[config.mk]
export PLATFORM = asap7
export DESIGN_NAME = cdb_arbiter
export DESIGN_NICKNAME = d
export VERILOG_FILES = /design/src/rtl/cdb_arbiter.sv
export SDC_FILE = /design/constraint.sdc
export NUM_CORES = 1
export LEC_CHECK = 0
export BUFFER_PORTS_ARGS = -buffer_cell BUFx3_ASAP7_75t_R
export CORE_UTILIZATION = 50
export CORNER = TC
export DETAILED_ROUTE_END_ITERATION = 12
export PLACE_DENSITY = 0.87
export SLEW_MARGIN = 20
export SYNTH_ARGS = -nofsm -noshare
export SYNTH_HDL_FRONTEND = slang
export SYNTH_SLANG_ARGS = --single-unit
[constraint.sdc]
# times in ps, capacitances in fF
create_clock -name clk -period 690 [get_ports clk]
set_input_delay 69 -clock clk [delete_from_list [all_inputs] [get_ports clk]]
set_output_delay 69 -clock clk [all_outputs]
set_load 5 [all_outputs]
[src/rtl/cdb_arbiter.sv]
`timescale 1ns/1ps
// -----------------------------------------------------------------------------
// cdb_arbiter
//
// Purpose:
//   Common data bus arbiter for four result producers (0=alu, 1=muldiv,
//   2=lsq, 3=br). Each producer owns one holding entry. A result accepted at
//   a clock edge sits in its holding entry and can be broadcast from the
//   following cycle onward. One entry per cycle wins the bus. A winning
//   entry may be refilled at the same edge it drains, so one producer with
//   no competitors streams one result per cycle.
//
// Configuration:
//   CDB_ARB_RR_EN  undefined -> fixed priority, highest source index wins
//                  defined   -> round-robin, search starts at a pointer and
//                               goes upward mod 4; the pointer moves to
//                               winner+1 after every broadcast
//
// Ports:
//   clk         in   clock, rising edge
//   rst         in   synchronous active-high reset (priority over all)
//   flush       in   mispredict flush: no grant/accept, all holds dropped
//   req_valid   in   [3:0] per-source result valid
//   req_pd      in   [4*PD_W-1:0]   per-source physical destination tag
//   req_rd      in   [4*5-1:0]      per-source architectural destination
//   req_rob     in   [4*ROB_W-1:0]  per-source ROB index
//   req_result  in   [4*DATA_W-1:0] per-source result data
//   req_ready   out  [3:0] source may present a result this cycle
//   cdb_valid   out  broadcast valid
//   cdb_pd      out  [PD_W-1:0]   broadcast tag (0 when idle)
//   cdb_rd      out  [4:0]        broadcast rd (0 when idle)
//   cdb_rob     out  [ROB_W-1:0]  broadcast ROB index (0 when idle)
//   cdb_result  out  [DATA_W-1:0] broadcast data (0 when idle)
//   cdb_src     out  [1:0]        broadcasting source (0 when idle)
//   cdb_sent    out  [3:0] one-hot, source broadcast this cycle
//   stall_cnt   out  [4*16-1:0] per-source saturating lost-arbitration count
// -----------------------------------------------------------------------------
module cdb_arbiter #(
  parameter int DATA_W = 32,
  parameter int PD_W   = 6,
  parameter int ROB_W  = 5
) (
  input  logic                clk,
  input  logic                rst,
  input  logic                flush,
  input  logic [3:0]          req_valid,
  input  logic [4*PD_W-1:0]   req_pd,
  input  logic [4*5-1:0]      req_rd,
  input  logic [4*ROB_W-1:0]  req_rob,
  input  logic [4*DATA_W-1:0] req_result,
  output logic [3:0]          req_ready,
  output logic                cdb_valid,
  output logic [PD_W-1:0]     cdb_pd,
  output logic [4:0]          cdb_rd,
  output logic [ROB_W-1:0]    cdb_rob,
  output logic [DATA_W-1:0]   cdb_result,
  output logic [1:0]          cdb_src,
  output logic [3:0]          cdb_sent,
  output logic [4*16-1:0]     stall_cnt
);

  // Holding entries
  logic [3:0]        hold_v_q;
  logic [3:0]        hold_v_d;
  logic [PD_W-1:0]   hold_pd_q     [4];
  logic [4:0]        hold_rd_q     [4];
  logic [ROB_W-1:0]  hold_rob_q    [4];
  logic [DATA_W-1:0] hold_result_q [4];

  // Unpacked views of the packed request payloads
  logic [PD_W-1:0]   pd_in     [4];
  logic [4:0]        rd_in     [4];
  logic [ROB_W-1:0]  rob_in    [4];
  logic [DATA_W-1:0] result_in [4];

  // Lost-arbitration counters
  logic [15:0] stall_q [4];
  logic [15:0] stall_d [4];

  // Arbitration
  logic       sel_found;
  logic [1:0] sel_idx;
  logic [3:0] grant;
  logic [3:0] accept;

`ifdef CDB_ARB_RR_EN
  logic [1:0] rr_ptr_q;
  logic [1:0] rr_ptr_d;

  // Round-robin: the first occupied entry at or above the pointer (mod 4).
  always_comb begin
    logic [1:0] probe;
    sel_found = 1'b0;
    sel_idx   = 2'd0;
    probe     = 2'd0;
    for (int k = 0; k < 4; k++) begin
      probe = rr_ptr_q + 2'(k);
      if (!sel_found && hold_v_q[probe]) begin
        sel_found = 1'b1;
        sel_idx   = probe;
      end
    end
  end

  // Pointer only moves on an actual broadcast; flush and reset cycles never
  // broadcast, so flush leaves it untouched.
  assign rr_ptr_d = cdb_valid ? (sel_idx + 2'd1) : rr_ptr_q;

  always_ff @(posedge clk) begin
    if (rst) begin
      rr_ptr_q <= 2'd0;
    end else begin
      rr_ptr_q <= rr_ptr_d;
    end
  end
`else
  // Fixed priority: ascending scan, so the highest occupied index wins.
  always_comb begin
    sel_found = 1'b0;
    sel_idx   = 2'd0;
    for (int k = 0; k < 4; k++) begin
      if (hold_v_q[k]) begin
        sel_found = 1'b1;
        sel_idx   = 2'(k);
      end
    end
  end
`endif

  // No broadcast while flushing or in reset.
  assign grant = (sel_found && !flush && !rst) ? (4'b0001 << sel_idx) : 4'b0000;

  // An entry being granted this cycle can take a new result at the same edge.
  assign req_ready = (rst || flush) ? 4'b0000 : (~hold_v_q | grant);
  assign accept    = req_valid & req_ready;

  genvar gi;
  generate
    for (gi = 0; gi < 4; gi++) begin : g_src
      assign pd_in[gi]     = req_pd[gi*PD_W +: PD_W];
      assign rd_in[gi]     = req_rd[gi*5 +: 5];
      assign rob_in[gi]    = req_rob[gi*ROB_W +: ROB_W];
      assign result_in[gi] = req_result[gi*DATA_W +: DATA_W];

      // A fresh accept wins over the drain of the same entry.
      assign hold_v_d[gi] = flush        ? 1'b0 :
                            accept[gi]   ? 1'b1 :
                            grant[gi]    ? 1'b0 :
                                           hold_v_q[gi];

      assign stall_d[gi] = (hold_v_q[gi] && !grant[gi] && !flush &&
                            (stall_q[gi] != 16'hFFFF)) ?
                           (stall_q[gi] + 16'd1) : stall_q[gi];

      assign stall_cnt[gi*16 +: 16] = stall_q[gi];
    end
  endgenerate

  // Control state
  always_ff @(posedge clk) begin
    if (rst) begin
      hold_v_q <= 4'b0000;
      for (int k = 0; k < 4; k++) begin
        stall_q[k] <= 16'd0;
      end
    end else begin
      hold_v_q <= hold_v_d;
      for (int k = 0; k < 4; k++) begin
        stall_q[k] <= stall_d[k];
      end
    end
  end

  // Payload storage is qualified by hold_v_q, so it needs no reset.
  always_ff @(posedge clk) begin
    for (int k = 0; k < 4; k++) begin
      if (accept[k]) begin
        hold_pd_q[k]     <= pd_in[k];
        hold_rd_q[k]     <= rd_in[k];
        hold_rob_q[k]    <= rob_in[k];
        hold_result_q[k] <= result_in[k];
      end
    end
  end

  // Broadcast mux; every field reads zero when the bus is idle.
  always_comb begin
    cdb_valid  = |grant;
    cdb_sent   = grant;
    cdb_pd     = '0;
    cdb_rd     = '0;
    cdb_rob    = '0;
    cdb_result = '0;
    cdb_src    = 2'd0;
    if (cdb_valid) begin
      cdb_pd     = hold_pd_q[sel_idx];
      cdb_rd     = hold_rd_q[sel_idx];
      cdb_rob    = hold_rob_q[sel_idx];
      cdb_result = hold_result_q[sel_idx];
      cdb_src    = sel_idx;
    end
  end

endmodule

==> impl_metrics.py, run 1 <==
metrics = {
    "placed_design": {
        "place_congestion": 0.5612,
        "io_buffers": 321,
        "postPlaceCellArea_sq_um": 194.1,
        "dpl.hpwl_um": 2732,
    },
    "synthesis": {
        "yosys_warnings": 1,
        "ys_seq_area_share_pct": 44.84,
        "synth_top_area_share_pct": 44.84,
        "synth-seq-cells": 260,
        "syn-num-nets": 1477,
        "yosysTopAreaCell": "DFFHQNx1",
        "ys_top_cells_by_area": "DFFHQNx1 (45%), NOR2x1 (11%), AO21x1 (8.5%)",
        "syn_avg_cell_area_sq_um": 0.1323,
        "synth_commonest_cells": "DFFHQNx1 (260), NOR2x1 (220), AO21x1 (164)",
        "netlist_instances": 1278,
        "yosysMostFrequentCell": "DFFHQNx1",
        "synth_ff_type": "DFFHQNx1",
        "async_flop_share_pct": 0,
        "synthesis.area_sq_um": 169.1,
        "synthDistinctLibCells": 35,
    },
    "clocking": {
        "clock_latency_ps": 104,
        "clockBufferDepth": 3,
        "clock_sinks": 260,
        "ctsResizeCount": 0,
        "htree_levels": 1,
        "clk_pin_slew_worst_paths_ps": 16,
        "cts_tree": "built",
        "root_buffer": "BUFx4",
        "numCtsBuffers": 31,
    },
    "detailed_routing": {
        "dr_wl_m3_um": 2278,
        "routed.top_layer": "M7",
        "ant_nets": 0,
        "wire_per_inst_um": 2.316,
        "drt_pass1_iterations": 4,
        "wl_m4_um": 624,
        "vias": 14310,
        "viasPerCell": 7.134,
        "drt_iter0_drc": 339,
        "routed_wl_um": 4645,
        "drt-m2-wl_um": 1473,
        "drc_errors": 0,
    },
    "critical_path": {
        "crit_fanout": 36,
        "path_class": "reg2out",
        "required_ps": 621,
        "cp-start-kind": "flip-flop",
        "arrival_ps": 549,
        "worstSetupEndpointType": "output port",
    },
    "timing": {
        "final-hold-violation-count": 0,
        "fin_crit_ps": 618.3,
        "timing.hold.ws_ps": 3.942,
        "setup_viol": 0,
        "fin_setup_tns_ps": 0,
        "max_clock_freq_mhz": 1617,
        "worst_pin_slew_ps": 261.9,
        "clock_skew_ps": 8.625,
        "rsz0062_at_grt": "no",
        "slew_violations": 0,
        "slew_headroom_pct": 18.15,
        "fin_crit_sh_pct": 89.60,
    },
    "finish": {
        "design_area_sq_um": 224.4,
        "final_core_util_pct": 67.56,
        "fill_cells": 1388,
        "syn_to_final_growth_pct": 32.71,
        "final_nets": 2052,
        "antenna_cells": 0,
        "drive_gt1_share_pct": 47.60,
    },
    "power": {
        "irDropWorstVdd_mv": 1.703,
        "power_leakage_nw": 210.2,
        "p_per_area_nw_per_um2": 5260,
        "finalPower_w": 0.001180,
    },
    "worst_hold_path": {
        "hp-class": "in2reg",
    },
    "grt": {
        "grt_pass1_vias": 13180,
        "grt_overflow_total": 0,
        "grt_pass1_wl_um": 6593,
        "grtUsageTotal_pct": 12.22,
        "grt_max_degree": 101,
    },
    "die": {
        "initial_core_util_pct": 50.91,
        "die_h_um": 20.39,
        "core-area_sq_um": 332.1,
        "die_w_um": 20.39,
        "die_area_sq_um": 415.7,
        "fp-row-count": 67,
        "pin_count": 322,
    },
    "outcome": {
        "status": "complete, no violations",
    },
    "flow_run": {
        "cap_violations": 0,
    },
}
## metal layers
metal	global-route usage [%]	vias up
M7	0	-
M6	0	2
M1	-	5412
M2	26.28	7424
M4	4.430	267
M3	25.04	1204
M5	3.910	2
## registers in the layout, summed over array words and instances (netlist names)
name,count
stall_q,64
hold_v_q,4
hold_result_q,128
hold_rob_q,20
hold_pd_q,24
hold_rd_q,20
## cells in the final DEF, fill, tap and decap left out, types with 2 or more instances in the layout
master	count
OA211x2	58
DFFHQNx1	258
AND2x2	24
AOI21x1	11
OAI22x1	34
DFFHQNx3	2
BUFx16f	2
OR5x1	8
BUFx4f	3
NAND3x1	2
AOI211x1	3
NOR2x1	220
BUFx24	2
AND2x4	3
BUFx6f	3
OR2x2	7
OAI21x1	25
AND4x1	8
AO21x2	40
AND3x1	16
AND3x2	2
BUFx3	325
BUFx2	316
BUFx8	28
AO21x1	164
NAND2x1	59
OA21x2	61
OR3x1	21
XNOR2x1	5
XNOR2x2	9
INVx1	118
NOR3x1	8
BUFx4	3
OR4x1	19
## what timing repair did
action                                 in CTS  in global routing
endpoints found under the hold margin     195                 83
setup buffers                               0                  0
hold buffers                              216                 83
## worst paths after layout
path                   from                  end  slack, ps  depth (start not counted)
min           req_result[0]  hold_result_q[0][0]          4                          3
max             hold_v_q[3]        cdb_result[6]         72                          6
max reg2reg     hold_v_q[2]      hold_rd_q[1][1]        177                          5
min reg2reg  stall_q[3][11]       stall_q[3][11]         55                          1
## where the power goes
group	internal (W)	switching [W]	leakage (nW)	total, W
logic	0.000146	0.000101	142	0.000246
registers	0.000539	0.0000553	59.2	0.000594
clock network	0.000182	0.000158	8.92	0.000340
total	0.000866	0.000314	210	0.00118
## cell type report
class                           count  area, sq um  area share (%)
Multi-Input combinational cell    810        80.20           35.74
Sequential cell                   260        75.87           33.81
Timing Repair Buffer              631        52.18           23.26
Clock buffer                       52        6.998           3.119
Inverter                          119        5.220           2.326
Tap cell                          134        3.907           1.741
## stage by stage
step / instances / worst slack (ps)
2_1_floorplan: 1278 / 377.2
3_3_place_gp: 1651 / 194.7
3_5_place_dp: 1651 / 192.1
4_1_cts: 1919 / 80.54
5_1_grt: 2006 / 60.16
6_report: 2006 / 71.73
## worst max-delay path, cell delays in order (launching register included)
cell	delay (ps)
DFFHQNx3	113
BUFx3	91
INVx1	100
OR3x1	55
OAI21x1	11
OA21x2	29
BUFx3	24
## cell families (layout without fill, tap and decap cells)
group,count (synthesis),in the layout,synth area share (%)
compound gates,397,397,24.43
xor+xnor,14,14,1.371
buf+inv,208,802,7.726
flops,260,260,44.84
simple gates,399,399,21.63
Note: power is estimated with default switching activity, not from simulation.
==> inputs of run 2 (changes only) <==
--- a/config.mk
+++ b/config.mk
@@ -5,7 +5,7 @@
 export SDC_FILE = /design/constraint.sdc
 export NUM_CORES = 1
 export LEC_CHECK = 0
-export BUFFER_PORTS_ARGS = -buffer_cell BUFx3_ASAP7_75t_R
+export BUFFER_PORTS_ARGS = -buffer_cell BUFx4_ASAP7_75t_R
 export CORE_UTILIZATION = 50
 export CORNER = TC
 export DETAILED_ROUTE_END_ITERATION = 12
==> impl_metrics.py, run 2 (synthesized netlist as in run 1, its figures left out) <==
metrics = {
    "detailed_routing": {
        "routed.top_layer": "M5",
        "ant_nets": 0,
        "dr_wl_m3_um": 1959,
        "drc_errors": 0,
        "viasPerCell": 6.945,
        "drt_pass1_iterations": 3,
        "routed_wl_um": 4180,
        "vias": 13060,
        "drt_iter0_drc": 399,
        "drt-m2-wl_um": 1388,
        "wl_m4_um": 572,
        "wire_per_inst_um": 2.223,
    },
    "placed_design": {
        "io_buffers": 321,
        "dpl.hpwl_um": 2722,
        "place_congestion": 0.5648,
        "place_inst": 1652,
    },
    "finish": {
        "fin_cells": 1880,
        "largest_register_ffs": 128,
        "top_regs": "hold_result_q (128), stall_q (64), hold_pd_q (24)",
        "seqCellArea_sq_um": 75.87,
        "final_common_cell": "BUFx4",
        "layout_common_cells": "BUFx4 (326), DFFHQNx1 (258), NOR2x1 (220), BUFx2 (176), AO21x1 (164)",
        "syn_to_final_growth_pct": 30.32,
        "fill_cells": 1472,
        "drive_gt1_share_pct": 43.81,
        "final_nets": 1919,
        "largest-register": "hold_result_q",
        "antenna_cells": 0,
        "multi_input_area_sq_um": 80.20,
    },
    "timing": {
        "fin_crit_ps": 587.5,
        "worst_pin_slew_ps": 243.1,
        "fin_setup_tns_ps": 0,
        "rsz0062_at_grt": "no",
        "clock_skew_ps": 7.062,
        "timing.hold.ws_ps": 5.623,
        "setup_viol": 0,
        "max_clock_freq_mhz": 1702,
        "fin_crit_sh_pct": 85.14,
        "final-hold-violation-count": 0,
        "slew_violations": 0,
        "slew_headroom_pct": 24.02,
    },
    "clocking": {
        "ctsResizeCount": 0,
        "clock_sinks": 260,
        "clockBufferDepth": 3,
        "clk_pin_slew_worst_paths_ps": 16,
        "postCtsSetupBuffers": 0,
        "htree_levels": 2,
        "clock_latency_ps": 94,
        "numCtsBuffers": 34,
        "root_buffer": "BUFx4",
        "cts_tree": "built",
        "cts_hold_buf": 38,
    },
    "grt": {
        "grt_max_degree": 97,
        "grtUsageTotal_pct": 11.10,
        "grt_pass1_vias": 11790,
        "grt_pass1_wl_um": 5923,
        "grt_overflow_total": 0,
    },
    "die": {
        "initial_core_util_pct": 50.91,
        "core-area_sq_um": 332.1,
        "pin_count": 322,
        "fp-row-count": 67,
        "die_area_sq_um": 415.7,
        "die_h_um": 20.39,
        "die_w_um": 20.39,
    },
    "power": {
        "clkPwrFrac_pct": 32.3,
        "p_per_area_nw_per_um2": 5528,
        "pwr-share-comb_pct": 19.0,
        "finalPower_w": 0.001218,
        "sw_frac_of_total_pct": 25.66,
        "seq_power_share_pct": 48.7,
        "p_int_w": 0.0009053,
        "irDropWorstVdd_mv": 1.649,
        "power_leakage_nw": 208.3,
        "p_sw_w": 0.0003126,
    },
    "critical_path": {
        "crit_fanout": 44,
        "required_ps": 621,
        "path_class": "reg2out",
        "cp-start-kind": "flip-flop",
        "worstSetupEndpointType": "output port",
        "arrival_ps": 518,
        "reg2regPathDepth": 5,
    },
    "worst_hold_path": {
        "hp-class": "in2reg",
        "hold_depth": 2,
    },
    "flow_run": {
        "cap_violations": 0,
    },
    "outcome": {
        "status": "complete, no violations",
    },
}
-- run 2: changes by cell type in the layout (fill, tap and decap cells not counted), moves of 3 or more --
cell    previous run  this run
INVx3              0         4
BUFx2            316       176
BUFx3            325         7
BUFx10             1         4
BUFx4f             3         7
BUFx4              3       326
BUFx6f             3         0
-- run 2: metal layers --
metal | global-route usage, % | up-vias
M7 | 0 | -
M6 | 0 | 0
M5 | 5.194 | 0
M4 | 6.115 | 218
M3 | 20.37 | 999
M2 | 23.37 | 6688
M1 | - | 5152
-- run 2: through the flow --
stage          area [sq um]  utilization (%)  setup slack, ps
2_1_floorplan         169.1                -            377.2
3_3_place_gp          198.8            59.85            214.8
3_5_place_dp          198.8            59.85            208.1
4_1_cts               210.5            63.38            107.0
5_1_grt               220.3            66.34            85.35
6_report              220.3            66.34            102.5
-- run 2: power by group through the flow --
stage                     clock network [W]  logic [W]  registers (W)
after global routing               0.000410   0.000241       0.000596
after floorplan                           0   0.000167       0.000598
final                              0.000394   0.000231       0.000593
after detailed placement                  0   0.000210       0.000605
after global placement                    0   0.000207       0.000604
after CTS                          0.000395   0.000215       0.000592
-- run 2: cell type report --
| type | count | share of cell area, % |
|---|---|---|
| multi-input combinational | 810 | 36.40 |
| sequential | 260 | 34.43 |
| timing repair buffer | 495 | 20.96 |
| clock buffer | 57 | 3.778 |
| inverter | 119 | 2.369 |
| tap | 134 | 1.773 |
| clock inverter | 5 | 0.2911 |
-- run 2: worst paths after layout --
path	slack [ps]	from	end
setup reg to reg	181	hold_v_q[2]	hold_rd_q[1][0]
setup / recovery	103	hold_v_q[1]	cdb_rob[4]
hold reg to reg	55	stall_q[3][8]	stall_q[3][8]
hold / removal	6	req_result[61]	hold_result_q[1][29]
-- run 2: worst max-delay path, stage by stage, from the launching register on --
cell and delay (ps):
DFFHQNx3 124, AND3x1 54, AOI21x1 79, BUFx3 75, OA21x2 37, BUFx4 29
==> inputs of run 3 (changes only) <==
--- a/config.mk
+++ b/config.mk
@@ -9,7 +9,7 @@
 export CORE_UTILIZATION = 50
 export CORNER = TC
 export DETAILED_ROUTE_END_ITERATION = 12
-export PLACE_DENSITY = 0.87
+export PLACE_DENSITY = 0.73
 export SLEW_MARGIN = 20
 export SYNTH_ARGS = -nofsm -noshare
 export SYNTH_HDL_FRONTEND = slang
==> impl_metrics.py, run 3 (synthesized netlist as in run 1, its figures left out) <==
metrics = {
    "timing": {
        "fin_crit_ps": 587.0,
        "fin_crit_sh_pct": 85.07,
        "final-hold-violation-count": 0,
        "setup_viol": 0,
        "fin_setup_tns_ps": 0,
        "slew_headroom_pct": 26.49,
        "max_clock_freq_mhz": 1704,
        "rsz0062_at_grt": "no",
        "clock_skew_ps": 6.844,
        "worst_pin_slew_ps": 235.2,
        "slew_violations": 0,
    },
    "detailed_routing": {
        "routed_wl_um": 3976,
        "drt_iter0_drc": 281,
        "drc_errors": 0,
        "vias": 12260,
        "drt_pass1_iterations": 4,
        "wire_per_inst_um": 2.240,
        "ant_nets": 0,
        "viasPerCell": 6.905,
    },
    "clocking": {
        "htree_levels": 2,
        "clock_sinks": 260,
        "numCtsBuffers": 34,
        "root_buffer": "BUFx4",
        "clock_latency_ps": 92,
        "clk_pin_slew_worst_paths_ps": 15,
        "postCtsSetupBuffers": 0,
        "cts_tree": "built",
        "clockBufferDepth": 3,
    },
    "critical_path": {
        "cp_num_buf_inv": 3,
        "crit_fanout": 42,
        "worstSetupEndpointType": "output port",
        "crit_slowest_cell": "INVx1",
        "required_ps": 621,
        "arrival_ps": 518,
        "path_class": "reg2out",
        "cp_cell_sequence": "BUFx3 > INVx1 > OR3x1 > OAI21x1 > OA21x2 > BUFx4",
        "cp-start-kind": "flip-flop",
        "cpPeakStageDelay_ps": 100,
        "critPathTopFamily": "buffers and inverters",
    },
    "grt": {
        "grt_max_degree": 98,
        "grt_pass1_wl_um": 5918,
        "grt_overflow_total": 0,
        "grtUsageTotal_pct": 11.24,
        "grt_pass1_vias": 11180,
    },
    "worst_hold_path": {
        "hp-class": "in2reg",
    },
    "power": {
        "clkPwrFrac_pct": 30.5,
        "seq_power_share_pct": 50.7,
        "power_leakage_nw": 202.3,
        "pwr-share-comb_pct": 18.8,
        "irDropWorstVdd_mv": 1.484,
        "p_sw_w": 0.0002979,
        "p_int_w": 0.0008742,
        "sw_frac_of_total_pct": 25.41,
        "p_per_area_nw_per_um2": 5511,
    },
    "finish": {
        "final_common_cell": "BUFx4",
        "layout_common_cells": "BUFx4 (326), DFFHQNx1 (258), NOR2x1 (220), AO21x1 (164), INVx1 (118)",
        "largest_register_ffs": 128,
        "drive_gt1_share_pct": 40.22,
        "largest-register": "hold_result_q",
        "final_nets": 1819,
        "top_regs": "hold_result_q (128), stall_q (64), hold_pd_q (24)",
        "antenna_cells": 0,
        "fin_cells": 1775,
        "syn_to_final_growth_pct": 25.81,
    },
    "flow_run": {
        "cap_violations": 0,
    },
    "placed_design": {
        "place_congestion": 0.5922,
        "place_inst": 1650,
        "dpl.hpwl_um": 2942,
        "io_buffers": 321,
    },
    "die": {
        "pin_count": 322,
        "core-area_sq_um": 332.1,
        "die_area_sq_um": 415.7,
        "fp-row-count": 67,
        "die_h_um": 20.39,
        "die_w_um": 20.39,
        "initial_core_util_pct": 50.91,
    },
    "outcome": {
        "status": "complete, no violations",
    },
}
## run 3: changes by cell type in the layout (fill, tap and decap cells not counted), sizes merged
cell and delta:
CKINVDC -1, INV -3, BUF -101
## run 3: layout make-up
class	count	area (sq um)
Clock buffer	56	7.684
Clock inverter	1	0.07290
Fill cell	1739	119.4
Inverter	119	5.220
Multi-Input combinational cell	810	80.20
Sequential cell	260	75.87
Tap cell	134	3.907
Timing Repair Buffer	395	39.76
## run 3: final timing paths
| kind | startpoint | endpoint | slack (ps) | cells past startpoint |
|---|---|---|---|---|
| worst max register to register | hold_v_q[2] | hold_result_q[1][7] | 204 | 5 |
| worst min register to register | stall_q[3][12] | stall_q[3][12] | 55 | 1 |
| worst max-delay path | hold_v_q[3] | cdb_result[12] | 103 | 6 |
| worst min-delay path | req_pd[22] | hold_pd_q[3][4] | 6 | 2 |
## run 3: timing repair
item                      CTS  global route
hold endpoints to repair    0            64
gates resized for setup     0             0
hold buffers                0            64
## run 3: power groups by stage
| stage | registers, W | clock network, W | logic, W |
|---|---|---|---|
| after global routing | 0.000597 | 0.000376 | 0.000231 |
| after floorplan | 0.000598 | 0 | 0.000167 |
| after CTS | 0.000594 | 0.000360 | 0.000212 |
| final | 0.000594 | 0.000357 | 0.000221 |
| after global placement | 0.000607 | 0 | 0.000209 |
| after detailed placement | 0.000606 | 0 | 0.000211 |
## run 3: stage by stage
stage / cell area (sq um) / total power, W / setup WS (ps) / hold WS (ps) / utilization [%]
global route: 212.7 / 0.001204 / 81.36 / -0.0004718 / 64.05
detailed placement: 198.6 / 0.0008177 / 200.2 / 54.45 / 59.78
CTS: 206.3 / 0.001166 / 100.5 / 1.157 / 62.12
finish: 212.7 / 0.001172 / 103.0 / 6.072 / 64.05
global placement: 198.6 / 0.0008160 / 211.4 / 54.56 / 59.78
floorplan: 169.1 / 0.0007650 / 377.2 / 53.13 / -
## run 3: layer usage
layer | global-route usage [%] | wire [um] | vias up
M5 | 5.372 | 278 | 4
M1 | - | - | 4944
M6 | 0 | 1 | 0
M3 | 18.00 | 1599 | 775
M7 | 0 | 0 | -
M4 | 5.557 | 507 | 218
M2 | 27.34 | 1589 | 6315
